**config.mk**
```make
export PLATFORM = ihp-sg13g2
export DESIGN_NAME = coin_scheduler
export DESIGN_NICKNAME = d
export VERILOG_FILES = /design/src/rtl/coin_pkg.sv /design/src/rtl/rr_arb3.sv /design/src/rtl/coin_scheduler.sv
export SDC_FILE = /design/constraint.sdc
export NUM_CORES = 1
export LEC_CHECK = 0
export BUFFER_PORTS_ARGS = -buffer_cell sg13g2_buf_2
export CAP_MARGIN = 20
export CORE_MARGIN = 25
export CORE_UTILIZATION = 35
export CTS_CLUSTER_SIZE = 6
export DETAILED_ROUTE_END_ITERATION = 8
export SLEW_MARGIN = 5
export SYNTH_ARGS = -nofsm -noshare
export SYNTH_HDL_FRONTEND = slang
export SYNTH_SLANG_ARGS = --single-unit
export TNS_END_PERCENT = 20
```
**constraint.sdc**
```tcl
create_clock -name clk -period 2.3 [get_ports clk]
set_clock_uncertainty 0.15 [all_clocks]
set_input_delay 0.115 -clock clk [delete_from_list [all_inputs] [get_ports clk]]
set_output_delay 0.115 -clock clk [all_outputs]
set_load 0.01 [all_outputs]
```
**src/rtl/coin_pkg.sv**
```systemverilog
// Shared encodings for the coin scheduler: FSM states, coin slot indices and slot helpers.
package coin_pkg;

   typedef enum logic [2:0] {
      S_IDLE   = 3'd0,
      S_ISSUE  = 3'd1,
      S_GAP    = 3'd2,
      S_CHECK  = 3'd3,
      S_PAY_HI = 3'd4,
      S_PAY_LO = 3'd5
   } state_t;

   localparam int C_ONE  = 0;
   localparam int C_TWO  = 1;
   localparam int C_FIVE = 2;

   // Slot visited after idx in the one -> two -> five -> one rotation
   function automatic logic [1:0] next_slot(input logic [1:0] idx);
      return (idx == 2'(C_FIVE)) ? 2'(C_ONE) : idx + 2'd1;
   endfunction

   // Index of the set bit in a one-hot slot vector
   function automatic logic [1:0] slot_of(input logic [2:0] oh);
      if (oh[C_FIVE]) return 2'(C_FIVE);
      if (oh[C_TWO])  return 2'(C_TWO);
      return 2'(C_ONE);
   endfunction

endpackage

```
**src/rtl/rr_arb3.sv**
```systemverilog
// Three-way round-robin arbiter: grants the first requester at or after ptr,
// searching one -> two -> five -> one. Purely combinational.
module rr_arb3
   import coin_pkg::*;
(
   input  logic [2:0] req,
   input  logic [1:0] ptr,
   output logic [2:0] gnt
);

   // Priority search starting at the slot named by ptr
   always_comb begin
      gnt = 3'b000;
      case (ptr)
         2'(C_TWO): begin
            if (req[C_TWO])       gnt = 3'b010;
            else if (req[C_FIVE]) gnt = 3'b100;
            else if (req[C_ONE])  gnt = 3'b001;
         end
         2'(C_FIVE): begin
            if (req[C_FIVE])      gnt = 3'b100;
            else if (req[C_ONE])  gnt = 3'b001;
            else if (req[C_TWO])  gnt = 3'b010;
         end
         default: begin
            if (req[C_ONE])       gnt = 3'b001;
            else if (req[C_TWO])  gnt = 3'b010;
            else if (req[C_FIVE]) gnt = 3'b100;
         end
      endcase
   end

endmodule

```
**src/rtl/coin_scheduler.sv**
```systemverilog
// Coin scheduler: arbitrates coin-slot requests, feeds one coin at a time to the
// vending machine, samples its dispense/change answer and pulses the change hopper.
// Every output is a flop fed from the current/next state, so no input reaches an
// output combinationally.
module coin_scheduler
   import coin_pkg::*;
#(
   parameter int GAP_CYC    = 1,
   parameter int PAY_LO_CYC = 2,
   parameter int CNT_W      = 8
) (
   input  logic             clk,
   input  logic             reset,
   input  logic [2:0]       coin_req,
   output logic [2:0]       coin_ack,
   output logic             one,
   output logic             two,
   output logic             five,
   input  logic             d,
   input  logic [2:0]       r,
   output logic             hopper,
   output logic             busy,
   output logic             vend_done,
   output logic [CNT_W-1:0] vend_count
);

   localparam int GAP_W = (GAP_CYC < 2) ? 1 : $clog2(GAP_CYC + 1);
   localparam int LO_W  = (PAY_LO_CYC < 2) ? 1 : $clog2(PAY_LO_CYC + 1);

   state_t            state;
   state_t            state_nx;
   logic [1:0]        ptr;
   logic [1:0]        grant;
   logic [2:0]        gnt;
   logic [GAP_W-1:0]  gap_cnt;
   logic [LO_W-1:0]   lo_cnt;
   logic [2:0]        pay_cnt;

   rr_arb3 u_arb (
      .req (coin_req),
      .ptr (ptr),
      .gnt (gnt)
   );

   // State register
   always_ff @(posedge clk or negedge reset) begin
      if (!reset) state <= S_IDLE;
      else        state <= state_nx;
   end

   // Next-state decode; counters are compared at 1 so each wait phase lasts exactly its load value
   always_comb begin
      state_nx = state;
      case (state)
         S_IDLE:   if (gnt != 3'b000) state_nx = S_ISSUE;
         S_ISSUE:  state_nx = S_GAP;
         S_GAP:    if (gap_cnt == GAP_W'(1)) state_nx = S_CHECK;
         S_CHECK:  state_nx = (r != 3'd0) ? S_PAY_HI : S_IDLE;
         S_PAY_HI: state_nx = S_PAY_LO;
         S_PAY_LO: begin
            if (lo_cnt == LO_W'(1)) state_nx = (pay_cnt != 3'd0) ? S_PAY_HI : S_IDLE;
         end
         default:  state_nx = S_IDLE;
      endcase
   end

   // Grant latch, round-robin pointer, phase counters and dispense counter
   always_ff @(posedge clk or negedge reset) begin
      if (!reset) begin
         grant      <= 2'(C_ONE);
         ptr        <= 2'(C_ONE);
         gap_cnt    <= '0;
         lo_cnt     <= '0;
         pay_cnt    <= '0;
         vend_count <= '0;
      end else begin
         case (state)
            S_IDLE:   if (gnt != 3'b000) grant <= slot_of(gnt);
            S_ISSUE: begin
               ptr     <= next_slot(grant);
               gap_cnt <= GAP_W'(GAP_CYC);
            end
            S_GAP:    gap_cnt <= gap_cnt - GAP_W'(1);
            S_CHECK: begin
               pay_cnt <= r;
               if (d) vend_count <= vend_count + CNT_W'(1);
            end
            S_PAY_HI: begin
               pay_cnt <= pay_cnt - 3'd1;
               lo_cnt  <= LO_W'(PAY_LO_CYC);
            end
            S_PAY_LO: lo_cnt <= lo_cnt - LO_W'(1);
            default:  ;
         endcase
      end
   end

   // Registered outputs: the coin pulse and ack fire on the IDLE->ISSUE edge so they are high during ISSUE
   always_ff @(posedge clk or negedge reset) begin
      if (!reset) begin
         coin_ack  <= 3'b000;
         one       <= 1'b0;
         two       <= 1'b0;
         five      <= 1'b0;
         hopper    <= 1'b0;
         busy      <= 1'b0;
         vend_done <= 1'b0;
      end else begin
         coin_ack  <= (state == S_IDLE) ? gnt : 3'b000;
         one       <= (state == S_IDLE) && gnt[C_ONE];
         two       <= (state == S_IDLE) && gnt[C_TWO];
         five      <= (state == S_IDLE) && gnt[C_FIVE];
         hopper    <= (state_nx == S_PAY_HI);
         busy      <= (state_nx != S_IDLE);
         vend_done <= (state == S_CHECK) && d;
      end
   end

endmodule

```
**ihp-sg13g2_excerpts/config.mk**
```make
# Excerpt of ihp-sg13g2/config.mk
# The design's config.mk overrides what is set with ?=.
export DONT_USE_CELLS += \
sg13g2_lgcp_1 \
sg13g2_sighold \
sg13g2_slgcp_1 \
sg13g2_dfrbp_2
export IO_PLACER_V ?= Metal2
export IO_PLACER_H ?= Metal3
export CORE_MARGIN ?= 17.5
export PLACE_DENSITY ?= 0.65
export MIN_ROUTING_LAYER    ?= Metal2
export MAX_ROUTING_LAYER    ?= Metal5
```
**ihp-sg13g2_excerpts/tech.lef**
```lef
# Excerpt of ihp-sg13g2/lef/sg13g2_tech.lef
LAYER Metal1
  TYPE ROUTING ;
  DIRECTION HORIZONTAL ;
  PITCH 0.42 ;
  WIDTH 0.16 ;
END Metal1
LAYER Metal2
  TYPE ROUTING ;
  DIRECTION VERTICAL ;
  PITCH 0.48 ;
  WIDTH 0.20 ;
END Metal2
LAYER Metal3
  TYPE ROUTING ;
  DIRECTION HORIZONTAL ;
  PITCH 0.42 ;
  WIDTH 0.20 ;
END Metal3
LAYER Metal4
  TYPE ROUTING ;
  DIRECTION VERTICAL ;
  PITCH 0.48 ;
  WIDTH 0.20 ;
END Metal4
LAYER Metal5
  TYPE ROUTING ;
  DIRECTION HORIZONTAL ;
  PITCH 0.42 ;
  WIDTH 0.20 ;
END Metal5
# Excerpt of ihp-sg13g2/lef/sg13g2_stdcell.lef
SITE CoreSite
  CLASS CORE ;
  SIZE 0.48 BY 3.78 ;
END CoreSite
```
**ihp-sg13g2_excerpts/setRC.tcl**
```tcl
# Excerpt of ihp-sg13g2/setRC.tcl
# kohm/um and pF/um, for estimates until the routed wires are extracted.
set_layer_rc -layer Metal2 -resistance 2.53519E-03 -capacitance 1.69121E-04
set_layer_rc -layer Metal3 -resistance 1.54329E-03 -capacitance 1.82832E-04
set_layer_rc -layer Metal4 -resistance 6.31424E-04 -capacitance 1.66454E-04
set_layer_rc -layer Metal5 -resistance 6.84051E-04 -capacitance 8.57431E-05
set_wire_rc -signal -resistance 2.07259E-03 -capacitance 1.73072E-04
set_wire_rc -clock -resistance 2.48603E-03 -capacitance 1.44812E-04
```
**ihp-sg13g2_excerpts/cells.lib**
```liberty
/* An excerpt, not the whole library; the values are those that the flow read. Cells: for some kinds
   of gate, the type with the most instances after synthesis (run 1). Some cells of the worst setup
   path after synthesis (run 1) are included. Some of that path's arcs have their delay table, in
   full. Of an arc's conditions, only those that set its delay on the path are kept. Further tables
   are examples, with their first few index points only. Other cells, attributes and tables are
   omitted. */
/* ihp-sg13g2/lib/sg13g2_stdcell_typ_1p20V_25C.lib */
library (sg13g2_stdcell_typ_1p20V_25C) {
  delay_model : table_lookup;
  capacitive_load_unit (1,pf);
  leakage_power_unit : "1pW";
  time_unit : "1ns";
  voltage_unit : "1V";
  nom_temperature : 25;
  nom_voltage : 1.2;
  operating_conditions (sg13g2_stdcell_typ_1p20V_25C) {
    process : 1;
    temperature : 25;
    voltage : 1.2;
  }
  power_lut_template (POWER_7x7ds1) {
    variable_1 : input_transition_time;
    variable_2 : total_output_net_capacitance;
  }
  lu_table_template (TIMING_DELAY_7x7ds1) {
    variable_1 : input_net_transition;
    variable_2 : total_output_net_capacitance;
  }
  power_lut_template (passive_POWER_7x1ds1) {
    variable_1 : input_transition_time;
  }
  cell (sg13g2_a21oi_1) {
    area : 9.072;
    cell_leakage_power : 114.477;
    pin (Y) {
      direction : "output";
      function : "!((A1*A2)+B1)";
      max_capacitance : 0.3;
      internal_power () {
        related_pin : "B1";
        rise_power (POWER_7x7ds1) {
          index_1 ("0.0186, 0.0966, 0.174");
          index_2 ("0.001, 0.0234");
          values ( \
            "0.00220478, 0.00264468", \
            "0.00214634, 0.00240001", \
            "0.00229774, 0.00232475" \
          );
        }
      }
    }
    pin (A1) {
      direction : "input";
      capacitance : 0.00301392;
      rise_capacitance : 0.00298592;
      fall_capacitance : 0.00304192;
    }
    pin (A2) {
      direction : "input";
      capacitance : 0.00304949;
      rise_capacitance : 0.00309582;
      fall_capacitance : 0.00300316;
    }
    pin (B1) {
      direction : "input";
      capacitance : 0.00287829;
      rise_capacitance : 0.0029488;
      fall_capacitance : 0.00280779;
    }
  }
  cell (sg13g2_dfrbpq_1) {
    area : 48.9888;
    cell_leakage_power : 510.516;
    pin (Q) {
      direction : "output";
      function : "IQ";
      max_capacitance : 0.3;
    }
    pin (CLK) {
      direction : "input";
      capacitance : 0.00276968;
      rise_capacitance : 0.00296935;
      fall_capacitance : 0.00253673;
      internal_power () {
        rise_power (passive_POWER_7x1ds1) {
          index_1 ("0.0186, 0.0966");
          values ( \
            "0.0110468, 0.0106605" \
          );
        }
      }
    }
    pin (D) {
      direction : "input";
      capacitance : 0.00141962;
      rise_capacitance : 0.00140953;
      fall_capacitance : 0.00142972;
    }
    pin (RESET_B) {
      direction : "input";
      capacitance : 0.00508666;
      rise_capacitance : 0.00509659;
      fall_capacitance : 0.00507838;
    }
    ff (IQ,IQN) {
      clear : "RESET_B'";
      clocked_on : "CLK";
      next_state : "D";
    }
  }
  cell (sg13g2_inv_1) {
    area : 5.4432;
    cell_leakage_power : 63.0032;
    pin (Y) {
      direction : "output";
      function : "!(A)";
      max_capacitance : 0.3;
    }
    pin (A) {
      direction : "input";
      capacitance : 0.00286745;
      rise_capacitance : 0.0029192;
      fall_capacitance : 0.00281571;
    }
  }
  cell (sg13g2_nand2b_1) {
    area : 9.072;
    cell_leakage_power : 128.618;
    pin (Y) {
      direction : "output";
      function : "!(!A_N*B)";
      max_capacitance : 0.3;
    }
    pin (A_N) {
      direction : "input";
      capacitance : 0.00224218;
      rise_capacitance : 0.0022721;
      fall_capacitance : 0.00221226;
    }
    pin (B) {
      direction : "input";
      capacitance : 0.00302537;
      rise_capacitance : 0.00314371;
      fall_capacitance : 0.00290704;
    }
  }
  cell (sg13g2_nand4_1) {
    area : 10.8864;
    pin (Y) {
      direction : "output";
      function : "!(A*B*C*D)";
      max_capacitance : 0.3;
      timing () {
        related_pin : "B";
        timing_sense : negative_unate;
        timing_type : combinational;
        cell_fall (TIMING_DELAY_7x7ds1) {
          index_1 ("0.0186, 0.0966, 0.174, 0.3294, 0.6408, 1.263, 2.5074");
          index_2 ("0.001, 0.0234, 0.039, 0.0648, 0.108, 0.18, 0.3");
          values ( \
            "0.0712232, 0.249198, 0.371532, 0.573904, 0.912287, 1.4768, 2.41725", \
            "0.0971045, 0.281225, 0.404159, 0.607289, 0.945852, 1.51009, 2.45048", \
            "0.115536, 0.311595, 0.435433, 0.638403, 0.97753, 1.54208, 2.48256", \
            "0.142168, 0.366828, 0.495835, 0.701153, 1.0408, 1.60588, 2.54714", \
            "0.179651, 0.458491, 0.602686, 0.821321, 1.16821, 1.73442, 2.67545", \
            "0.235331, 0.597597, 0.774187, 1.02576, 1.4034, 1.98936, 2.93715", \
            "0.322433, 0.80121, 1.02814, 1.34115, 1.78887, 2.44142, 3.4374" \
          );
        }
      }
    }
    pin (A) {
      direction : "input";
      capacitance : 0.00287103;
      rise_capacitance : 0.00290247;
      fall_capacitance : 0.00283958;
    }
    pin (B) {
      direction : "input";
      capacitance : 0.00301034;
      rise_capacitance : 0.00310698;
      fall_capacitance : 0.00291369;
    }
    pin (C) {
      direction : "input";
      capacitance : 0.00302907;
      rise_capacitance : 0.00313842;
      fall_capacitance : 0.00291972;
    }
    pin (D) {
      direction : "input";
      capacitance : 0.00299934;
      rise_capacitance : 0.00312127;
      fall_capacitance : 0.00287742;
    }
  }
  cell (sg13g2_nor3_1) {
    area : 9.072;
    cell_leakage_power : 95.0841;
    pin (Y) {
      direction : "output";
      function : "!(A+B+C)";
      max_capacitance : 0.3;
    }
    pin (A) {
      direction : "input";
      capacitance : 0.00301098;
      rise_capacitance : 0.00297013;
      fall_capacitance : 0.00305182;
    }
    pin (B) {
      direction : "input";
      capacitance : 0.00302226;
      rise_capacitance : 0.00301265;
      fall_capacitance : 0.00303188;
    }
    pin (C) {
      direction : "input";
      capacitance : 0.00289876;
      rise_capacitance : 0.00297618;
      fall_capacitance : 0.00282134;
    }
  }
  cell (sg13g2_xnor2_1) {
    area : 14.5152;
    pin (Y) {
      direction : "output";
      function : "!(A^B)";
      max_capacitance : 0.3;
      timing () {
        related_pin : "B";
        timing_sense : positive_unate;
        timing_type : combinational;
        when : "A";
        cell_fall (TIMING_DELAY_7x7ds1) {
          index_1 ("0.0186, 0.0966, 0.174, 0.3294, 0.6408, 1.263, 2.5074");
          index_2 ("0.001, 0.0234, 0.039, 0.0648, 0.108, 0.18, 0.3");
          values ( \
            "0.0719399, 0.16319, 0.226812, 0.332832, 0.510714, 0.807499, 1.30246", \
            "0.103958, 0.197621, 0.261463, 0.36738, 0.544958, 0.841922, 1.3369", \
            "0.124748, 0.219568, 0.283388, 0.389361, 0.566959, 0.863857, 1.35867", \
            "0.154555, 0.252014, 0.315671, 0.421833, 0.598694, 0.895938, 1.39053", \
            "0.19492, 0.296388, 0.360298, 0.466335, 0.643191, 0.939194, 1.43381", \
            "0.244924, 0.354675, 0.419307, 0.524735, 0.701758, 0.997893, 1.49123", \
            "0.304219, 0.432399, 0.497355, 0.60497, 0.782212, 1.07803, 1.5721" \
          );
        }
      }
    }
    pin (A) {
      direction : "input";
      capacitance : 0.00562179;
      rise_capacitance : 0.00565498;
      fall_capacitance : 0.0055886;
    }
    pin (B) {
      direction : "input";
      capacitance : 0.00508831;
      rise_capacitance : 0.00510961;
      fall_capacitance : 0.00506701;
    }
  }
}
```
# Word level (Yosys, flattened, before mapping)
# Index checks and enable logic that the tools add are counted.
[totals] regBits=30 elab_cells=75
[classes] reduce_logical=14 n_addsub=5 muxes=32 eq_ne=10
[op_table] operator="$mux 3" n=13
[op_table] operator="$pmux 3 s6" n=1
[op_table] operator="$mux 2" n=6
[op_table] operator="$pmux 3 s2" n=2
[op_table] operator="$reduce_bool 3->1" n=4
[op_table] operator="$eq 3x3->1 const B" n=3
[op_table] operator="$add 8x1->8 const B" n=1
[op_table] operator="$mux 1" n=8
[op_table] operator="$eq 3x2->1 const B" n=2
[op_table] operator="$reduce_bool 2->1" n=3
[op_table] operator="$eq 2x1->1 const B" n=2
[op_table] operator="$eq 2x2->1 const B" n=2
[op_table] operator="$logic_and 1x1->1" n=4
[op_table] operator="$pmux 2 s2" n=1
[op_table] operator="$reduce_and 2->1" n=2
[op_table] operator="$eq 3x1->1 const B" n=1
[op_table] operator="$logic_not 3->1" n=1
[op_table] operator="$sub 3x1->3 const B" n=1
[op_table] operator="$add 2x1->2 const B" n=1
[op_table] operator="$pmux 1 s2" n=1
[op_table] operator="$sub 2x1->2 const B" n=1
[op_table] operator="$sub 1x1->1 const B" n=1

# Logic depth before layout (Yosys ltp)
# Gate-level depths: netlist (run 1).
[depth] ltp_word=12 depth_mapped=6 ltp_nobuf=4

# Cells and area by module
# Synthesis (run 1) repeated with hierarchy kept, for this count alone.
[hier_totals] hier_cells=138 hier_area_um2=2371.2
[by_module_without_submodules] mod="coin_scheduler" cells_each=125 area_per_inst_um2=2260.5 n_inst=1
[by_module_without_submodules] mod="rr_arb3" cells_each=13 area_per_inst_um2=110.7 n_inst=1

# Least setup slack after synthesis (run 1)
# Ideal clock, no wire load.
[synth_path] kind="reg2reg" startpoint="reg vend_count[1]" endpoint="reg vend_count[7]" setup_ps=123 stages_incl_launch_ff=5 arrival_ps=749 path_buffers=0 path_slack_ps=1278 path_cell_list="dfrbpq_1 -> nand4_1 -> nor3_2 -> nand4_1 -> xnor2_1"
[synth_via] elab_chain_cells=1
[synth_lines] element="from (decl)" line_no="coin_scheduler.sv:24" source="output logic [CNT_W-1:0] vend_count"
[synth_lines] element="from (signal assigned)" line_no="coin_scheduler.sv:86" source="if (d) vend_count <= vend_count + CNT_W'(1);"
[synth_lines] element="$add 8x1->8" line_no="coin_scheduler.sv:86"
# Every way passes these cells.
# A chain may end at the register's enable or synchronous reset.

# Worst setup path in the final report (run 1)
[layout_path] startpoint="reg state[1]" endpoint="reg hopper"
[layout_via] elab_chain_cells=3 elab_cells_between_ends=11 cone_classes="eq/ne: 6; mux: 4; reduce/logical: 1"
[layout_lines] element="from (decl)" line_no="coin_scheduler.sv:30" source="state_t state;"
[layout_lines] element="from (signal assigned)" line_no="coin_scheduler.sv:48" source="else state <= state_nx;"
[layout_lines] element="$eq 3x3->1, or another cell as far along" line_no="coin_scheduler.sv:54" source="case (state)"
[layout_lines] element="$pmux 3 s6 (*)" line_no="coin_scheduler.sv:54"
[layout_lines] element="$eq 3x3->1 (*)" line_no="coin_scheduler.sv:113" source="hopper <= (state_nx == S_PAY_HI);"
[layout_lines] element="to (signal assigned)" line_no="coin_scheduler.sv:113"
[layout_lines] element="to (decl)" line_no="coin_scheduler.sv:21" source="output logic hopper,"
# Mark *: on every way between the ends. The rest lies on a longest branch, timed or not.

# The excerpt's cells in the synthesized netlist (run 1)
[synth_cell_usage] cell_type="dfrbpq_1" n=27 area_um2=1322.7
[synth_cell_usage] cell_type="a21oi_1" n=9 area_um2=81.6
[synth_cell_usage] cell_type="nor3_1" n=9 area_um2=81.6
[synth_cell_usage] cell_type="nand2b_1" n=8 area_um2=72.6
[synth_cell_usage] cell_type="inv_1" n=8 area_um2=43.5
[synth_cell_usage] cell_type="xnor2_1" n=7 area_um2=101.6
[synth_cell_usage] cell_type="nand4_1" n=4 area_um2=43.5
[synth_cell_usage] cell_type="types not in the excerpt (24)" n=65 area_um2=698.5
[synth_cell_usage] cell_type="total" n=137 area_um2=2445.8

# Worst setup path after synthesis (run 1), arc by arc
# Ideal clock, no wire load.
[synth_path_start] kind="reg2reg" launch_clock_arrival_ns=0.0000
[synth_arcs] cell_type="dfrbpq_1" arc="CLK->Q" edges="rise->rise" in_slew_ns=0.0000 fanout=5 load_pF=0.0250 arc_delay_ns=0.2168 t_out_ns=0.2168
[synth_arcs] cell_type="nand4_1" arc="B->Y" edges="rise->fall" in_slew_ns=0.1095 fanout=1 load_pF=0.0054 arc_delay_ns=0.1367 t_out_ns=0.3536
[synth_arcs] cell_type="nor3_2" arc="C->Y" edges="fall->rise" in_slew_ns=0.1100 fanout=4 load_pF=0.0145 arc_delay_ns=0.1359 t_out_ns=0.4894
[synth_arcs] cell_type="nand4_1" arc="D->Y" edges="rise->fall" in_slew_ns=0.1368 fanout=1 load_pF=0.0051 arc_delay_ns=0.1514 t_out_ns=0.6409
[synth_arcs] cell_type="xnor2_1" arc="B->Y" edges="fall->fall" in_slew_ns=0.1048 fanout=1 load_pF=0.0014 arc_delay_ns=0.1080 t_out_ns=0.7488
[synth_path_end] arrival_ns=0.7488 required_ns=2.0270 path_slack_ns=1.2782

==> flow_metrics.py, run 1 <==
metrics = {
    "power": {
        "power_density_nw_per_um2": 576,
        "p_leak_uw": 0.251,
        "ir_drop_mv": 2.83,
    },
    "worst_setup_path": {
        "rrSetupSlack_ns": 1.0,
        "endpoint_kind": "flop",
        "worst_r2r_startpoint": "state[1]",
        "r2r-end": "hopper",
        "crit_arrival_ns": 1.23,
        "critPathKind": "flop to flop",
        "cp_max_fo": 8,
        "worstPathRequired_ns": 2.23,
        "reg2reg_depth": 6,
        "critPathLaunchType": "flop",
    },
    "run_status": {
        "status": "finished, final reports clean",
    },
    "grt": {
        "grtUsageTotal_pct": 3.40,
        "grt_pass1_vias": 1041,
        "grt_pass1_wl_mm": 6.69,
        "grt.overflow.total": 0,
        "grt_max_degree": 9,
        "grt_antenna_before_repair": 0,
    },
    "finish": {
        "nets": 186,
        "final_common_cell": "dfrbpq_1",
        "drive_gt1_share_pct": 19.9,
        "diodes": 0,
        "final_cells": 176,
        "layout_common_cells": "dfrbpq_1, buf_2, buf_1",
        "syn_to_final_growth_pct": 15.4,
        "fin_area_um2": 2820,
    },
    "floorplan": {
        "taps": 0,
        "core_area_um2": 6590,
        "die_w_um": 134,
        "row_count": 21,
        "die_area_um2": 17800,
        "initial_core_util_pct": 37.1,
        "die_y_um": 134,
        "num_io_pins": 26,
    },
    "detailed_routing": {
        "drt_pass1_iterations": 4,
        "initialDrtViolationCount": 48,
        "wirelength_mm": 4.28,
        "avgRoutedWirePerCell_um": 24.3,
        "via_count": 1060,
        "drt_drc_violations_left": 0,
        "vias_per_cell": 6.02,
        "ant_nets": 0,
    },
    "yosys": {
        "synth_fp_nets": 146,
        "synth-main-ff-cell": "dfrbpq_1",
        "synth_seq_cells": 27,
        "syn_inst": 137,
        "synth.distinct_cells": 31,
        "ys_seq_area_share_pct": 54.1,
        "yosysWarnings": 1,
        "synth_area_per_cell_um2": 17.9,
        "synth_area_um2": 2450,
    },
    "hold_path": {
        "min_path_cells": 3,
        "hold_path.startpoint": "coin_req[0]",
        "hold_class": "input pin to flop",
        "min_to": "coin_ack[1]",
    },
    "clock_network": {
        "clock_path_buffers": 2,
        "clock_latency_ns": 0.20,
        "cts-resized-gates": 0,
        "numCtsBuffers": 5,
        "cts_max_level": 2,
        "cts_sinks": 27,
        "root_buffer": "buf_4",
        "clk_pin_slew_ns": 0.05,
        "hold_buffers": 6,
        "cts_tree": "done",
        "cts_setup_buffers": 0,
    },
    "run": {
        "cap_violations": 0,
    },
    "placement": {
        "hpwl_mm": 3.32,
        "place_congestion": 0.509,
        "dp_cells": 164,
        "portBuffers": 25,
        "placed_area_um2": 2650,
    },
    "sta": {
        "min_period_over_period_pct": 56.6,
        "min_period_ns": 1.30,
        "finalHoldViolations": 0,
        "setup_viol": 0,
        "worst_pin_slew_ns": 0.231,
        "fanout_violations": 0,
        "fin_setup_tns_ns": 0,
        "max_freq_mhz": 768,
        "slew_headroom_pct": 90.8,
        "finalMaxSlewViolations": 0,
        "grt_setup_unrepaired": "false",
    },
}
-- power by group --
group / internal [µW] / total (µW) / switching [µW]
Sequential: 863 / 954 / 91.3
Combinational: 233 / 485 / 253
Clock: 81.9 / 184 / 102
-- how the worst max path moves through the flow --
stage                             start       endpoint  slack [ns]  depth (start not counted)
final                          state[1]         hopper         1.0                          6
after floorplan           vend_count[1]  vend_count[7]        1.28                          4
after detailed placement       state[1]         hopper        1.03                          6
after global routing           state[1]         hopper        0.92                          6
after global placement         state[2]     pay_cnt[2]        1.08                          6
after CTS                      state[1]         hopper        1.01                          6
-- final cells by class --
class / count / area [µm²]
Fill cell: 399 / 3770
Sequential cell: 27 / 1320
Multi-Input combinational cell: 93 / 973
Timing Repair Buffer: 41 / 397
Clock buffer: 5 / 72.6
Inverter: 9 / 50.8
Clock inverter: 1 / 5.44
-- per-stage QoR --
step	total power [µW]	utilization [%]	setup slack (ns)	hold WS, ns
after floorplan	1320	-	1.28	0.0467
after global placement	1420	40.1	1.08	0.130
after detailed placement	1440	40.1	1.03	0.127
after CTS	1630	42.8	1.01	0.0410
after global routing	1710	42.8	0.917	0.0451
final	1620	42.8	0.998	0.0517
-- state kept, by name, summed over array words and instances, names as in the netlist --
| name | flops |
|---|---|
| busy | 1 |
| coin_ack | 3 |
| gap_cnt | 1 |
| grant | 2 |
| hopper | 1 |
| lo_cnt | 2 |
| pay_cnt | 3 |
| ptr | 2 |
| state | 3 |
| vend_count | 8 |
| vend_done | 1 |
-- critical path, stage by stage, from the launching register on --
cell and delay, ns:
dfrbpq_1 0.25, buf_1 0.19, buf_1 0.16, nand2b_1 0.14, nor3_1 0.13, a21oi_1 0.09, nor2_1 0.08
-- synth_stat cells (2+ instances only) --
library cell | number | area share, %
a21o_1 | 4 | 2.1
a21oi_1 | 9 | 3.3
a221oi_1 | 2 | 1.2
buf_1 | 4 | 1.2
buf_8 | 2 | 1.9
dfrbpq_1 | 27 | 54
inv_1 | 8 | 1.8
mux2_1 | 4 | 3.0
nand2_1 | 6 | 1.8
nand2b_1 | 8 | 3.0
nand3_1 | 7 | 2.6
nand4_1 | 4 | 1.8
nor2_1 | 7 | 2.1
nor2b_1 | 6 | 2.2
nor3_1 | 9 | 3.3
nor3_2 | 2 | 1.3
o21ai_1 | 7 | 2.6
xnor2_1 | 7 | 4.2
xor2_1 | 2 | 1.2
-- cells by family after synthesis --
kind of cell	share of synthesized area (%)
compound gates	9.64
xor+xnor	5.34
buf+inv	6.16
flops	54.1
mux	2.97
simple gates	21.8
-- metal layers --
layer | part of all wire [%] | wire [µm] | GRT usage, %
Metal4 | 1.9 | 80 | 0
Metal5 | 0 | 0 | 0
Metal3 | 46 | 1970 | 5.36
Metal2 | 52 | 2230 | 8.62
Power figures use the tool's default switching activity.
==> inputs of run 2 (changes only) <==
==> constraint.sdc (replaced) <==
create_clock -name clk -period 1.3 [get_ports clk]
set_clock_uncertainty 0.15 [all_clocks]
set_input_delay 0.065 -clock clk [delete_from_list [all_inputs] [get_ports clk]]
set_output_delay 0.065 -clock clk [all_outputs]
set_load 0.01 [all_outputs]
==> run 2 against run 1 <==
Worst hold slack got worse by 0.024 ns; sequential share of layout area is 0.51 points lower; register-to-register slack got worse by 0.92 ns; design area up 1.1%; utilization increased by 0.47 points; power rose by 78%; flip-flop and latch count stayed put; critical path depth down 1; clock power is 70% higher; worst setup slack got worse by 0.92 ns; highest routed layer unchanged.
==> flow_metrics.py, run 2 (synthesized netlist as in run 1, its figures left out) <==
metrics = {
    "sta": {
        "fin_setup_tns_ns": 0,
        "setup_viol": 0,
        "grt_setup_unrepaired": "false",
        "setup_slack_ns": 0.0781,
        "finalHoldViolations": 0,
        "min_period_ns": 1.22,
        "min_period_over_period_pct": 94.0,
        "max_freq_mhz": 818,
        "finalMaxSlewViolations": 0,
        "holdWs_ns": 0.0279,
        "slew_headroom_pct": 90.7,
        "worst_pin_slew_ns": 0.232,
        "fanout_violations": 0,
    },
    "worst_setup_path": {
        "cp_top_family": "buffers and inverters",
        "slowest_stage": "dlygate4sd3_1",
        "worstPathRequired_ns": 1.22,
        "cp_max_fo": 8,
        "critPathLaunchType": "flop",
        "path_buf_inv": 2,
        "max_stage_delay_ns": 0.37,
        "rrSetupSlack_ns": 0.08,
        "critPathKind": "flop to flop",
        "crit_arrival_ns": 1.15,
        "endpoint_kind": "flop",
        "crit_chain": "buf_2, nor3_2, nand2_1, a21oi_1, dlygate4sd3_1",
    },
    "floorplan": {
        "num_io_pins": 26,
        "die_w_um": 134,
        "die_area_um2": 17800,
        "row_count": 21,
        "die_y_um": 134,
        "taps": 0,
        "initial_core_util_pct": 37.1,
        "core_area_um2": 6590,
    },
    "power": {
        "clock_power_share_pct": 10.8,
        "switchingPower_uw": 791,
        "p_seq_share_pct": 58.6,
        "intPower_uw": 2100,
        "pwr-share-comb_pct": 30.6,
        "power_density_nw_per_um2": 1010,
        "p_leak_uw": 0.246,
        "p_sw_share_pct": 27.3,
        "ir_drop_mv": 12.3,
    },
    "placement": {
        "place_congestion": 0.509,
        "dp_slack_ns": 0.214,
        "portBuffers": 25,
        "hpwl_mm": 3.34,
        "dp_cells": 166,
    },
    "finish": {
        "final_common_cell": "dfrbpq_1",
        "drive_gt1_share_pct": 20.0,
        "largest_reg_flops": 8,
        "nets": 190,
        "final_cells": 180,
        "diodes": 0,
        "postLayoutCoreUtil_pct": 43.3,
        "largest-register": "vend_count",
        "syn_to_final_growth_pct": 16.6,
        "layout_common_cells": "dfrbpq_1, buf_2, buf_1",
    },
    "clock_network": {
        "clock_path_buffers": 2,
        "clock_latency_ns": 0.19,
        "root_buffer": "buf_4",
        "cts_max_level": 2,
        "cts_tree": "done",
        "cts_sinks": 27,
        "clk_pin_slew_ns": 0.05,
        "numCtsBuffers": 5,
    },
    "detailed_routing": {
        "ant_nets": 0,
        "initialDrtViolationCount": 46,
        "drt_pass1_iterations": 4,
        "wirelength_mm": 4.20,
        "avgRoutedWirePerCell_um": 23.3,
        "via_count": 1071,
        "route.metal3.wl_mm": 1.98,
        "wl_metal2_mm": 2.15,
        "wl_metal4_um": 76,
        "vias_per_cell": 5.95,
        "drt_drc_violations_left": 0,
    },
    "grt": {
        "grt_max_degree": 9,
        "grtUsageTotal_pct": 3.35,
        "grt_pass1_vias": 1129,
        "grt_pass1_wl_mm": 6.83,
        "grt_antenna_before_repair": 0,
        "grt.overflow.total": 0,
    },
    "run": {
        "cap_violations": 0,
    },
    "run_status": {
        "status": "finished, final reports clean",
    },
    "hold_path": {
        "hold_class": "input pin to flop",
    },
}
==> run 2: cell count changes in the layout (fill, tap and decap cells not counted), sizes merged <==
cell	before	now
buf	40	44
==> run 2: cell type report <==
type | count | area [µm²]
clock buffer | 5 | 72.6
multi-input combinational | 93 | 973
timing repair buffer | 45 | 428
fill | 407 | 3740
clock inverter | 1 | 5.44
sequential | 27 | 1320
inverter | 9 | 50.8
==> run 2: path summary, 6_finish.rpt <==
check,from,to,depth (start not counted)
max,state[2],coin_ack[2],5
min,coin_req[0],coin_ack[1],3
max reg2reg,state[2],coin_ack[2],5
min reg2reg,vend_count[7],vend_count[7],1
max in group asynchronous,reset,state[1],3
min in group asynchronous,reset,pay_cnt[0],2
==> run 2: metal layers <==
layer / vias up / share of wire (%) / track usage (%)
Metal5: - / 0 / 0
Metal4: 0 / 1.8 / 0
Metal3: 18 / 47 / 5.58
Metal2: 479 / 51 / 8.10
Metal1: 574 / - / -
==> run 2: worst min-delay path, cell delays in order <==
cell and delay, ns:
buf_2 0.08, nand2b_1 0.06, and4_1 0.12
==> run 2: through the flow <==
step | total power, µW | area (µm²)
after floorplan | 2340 | 2450
after global placement | 2530 | 2660
after detailed placement | 2560 | 2660
after CTS | 2890 | 2840
after global routing | 3060 | 2850
final | 2890 | 2850
==> run 2: power groups by stage <==
stage	registers (µW)	clock network, µW	logic (µW)
floorplan	1680	0	654
global placement	1690	0	838
detailed placement	1710	0	853
CTS	1690	322	872
global route	1720	354	982
finish	1700	312	886
==> run 2: repair_timing <==
item / CTS / global route
setup endpoints to repair: 0 / 1
hold endpoints to repair: 9 / 0
resized for setup: 0 / 1
setup buffers: 0 / 2
hold buffers: 6 / 0
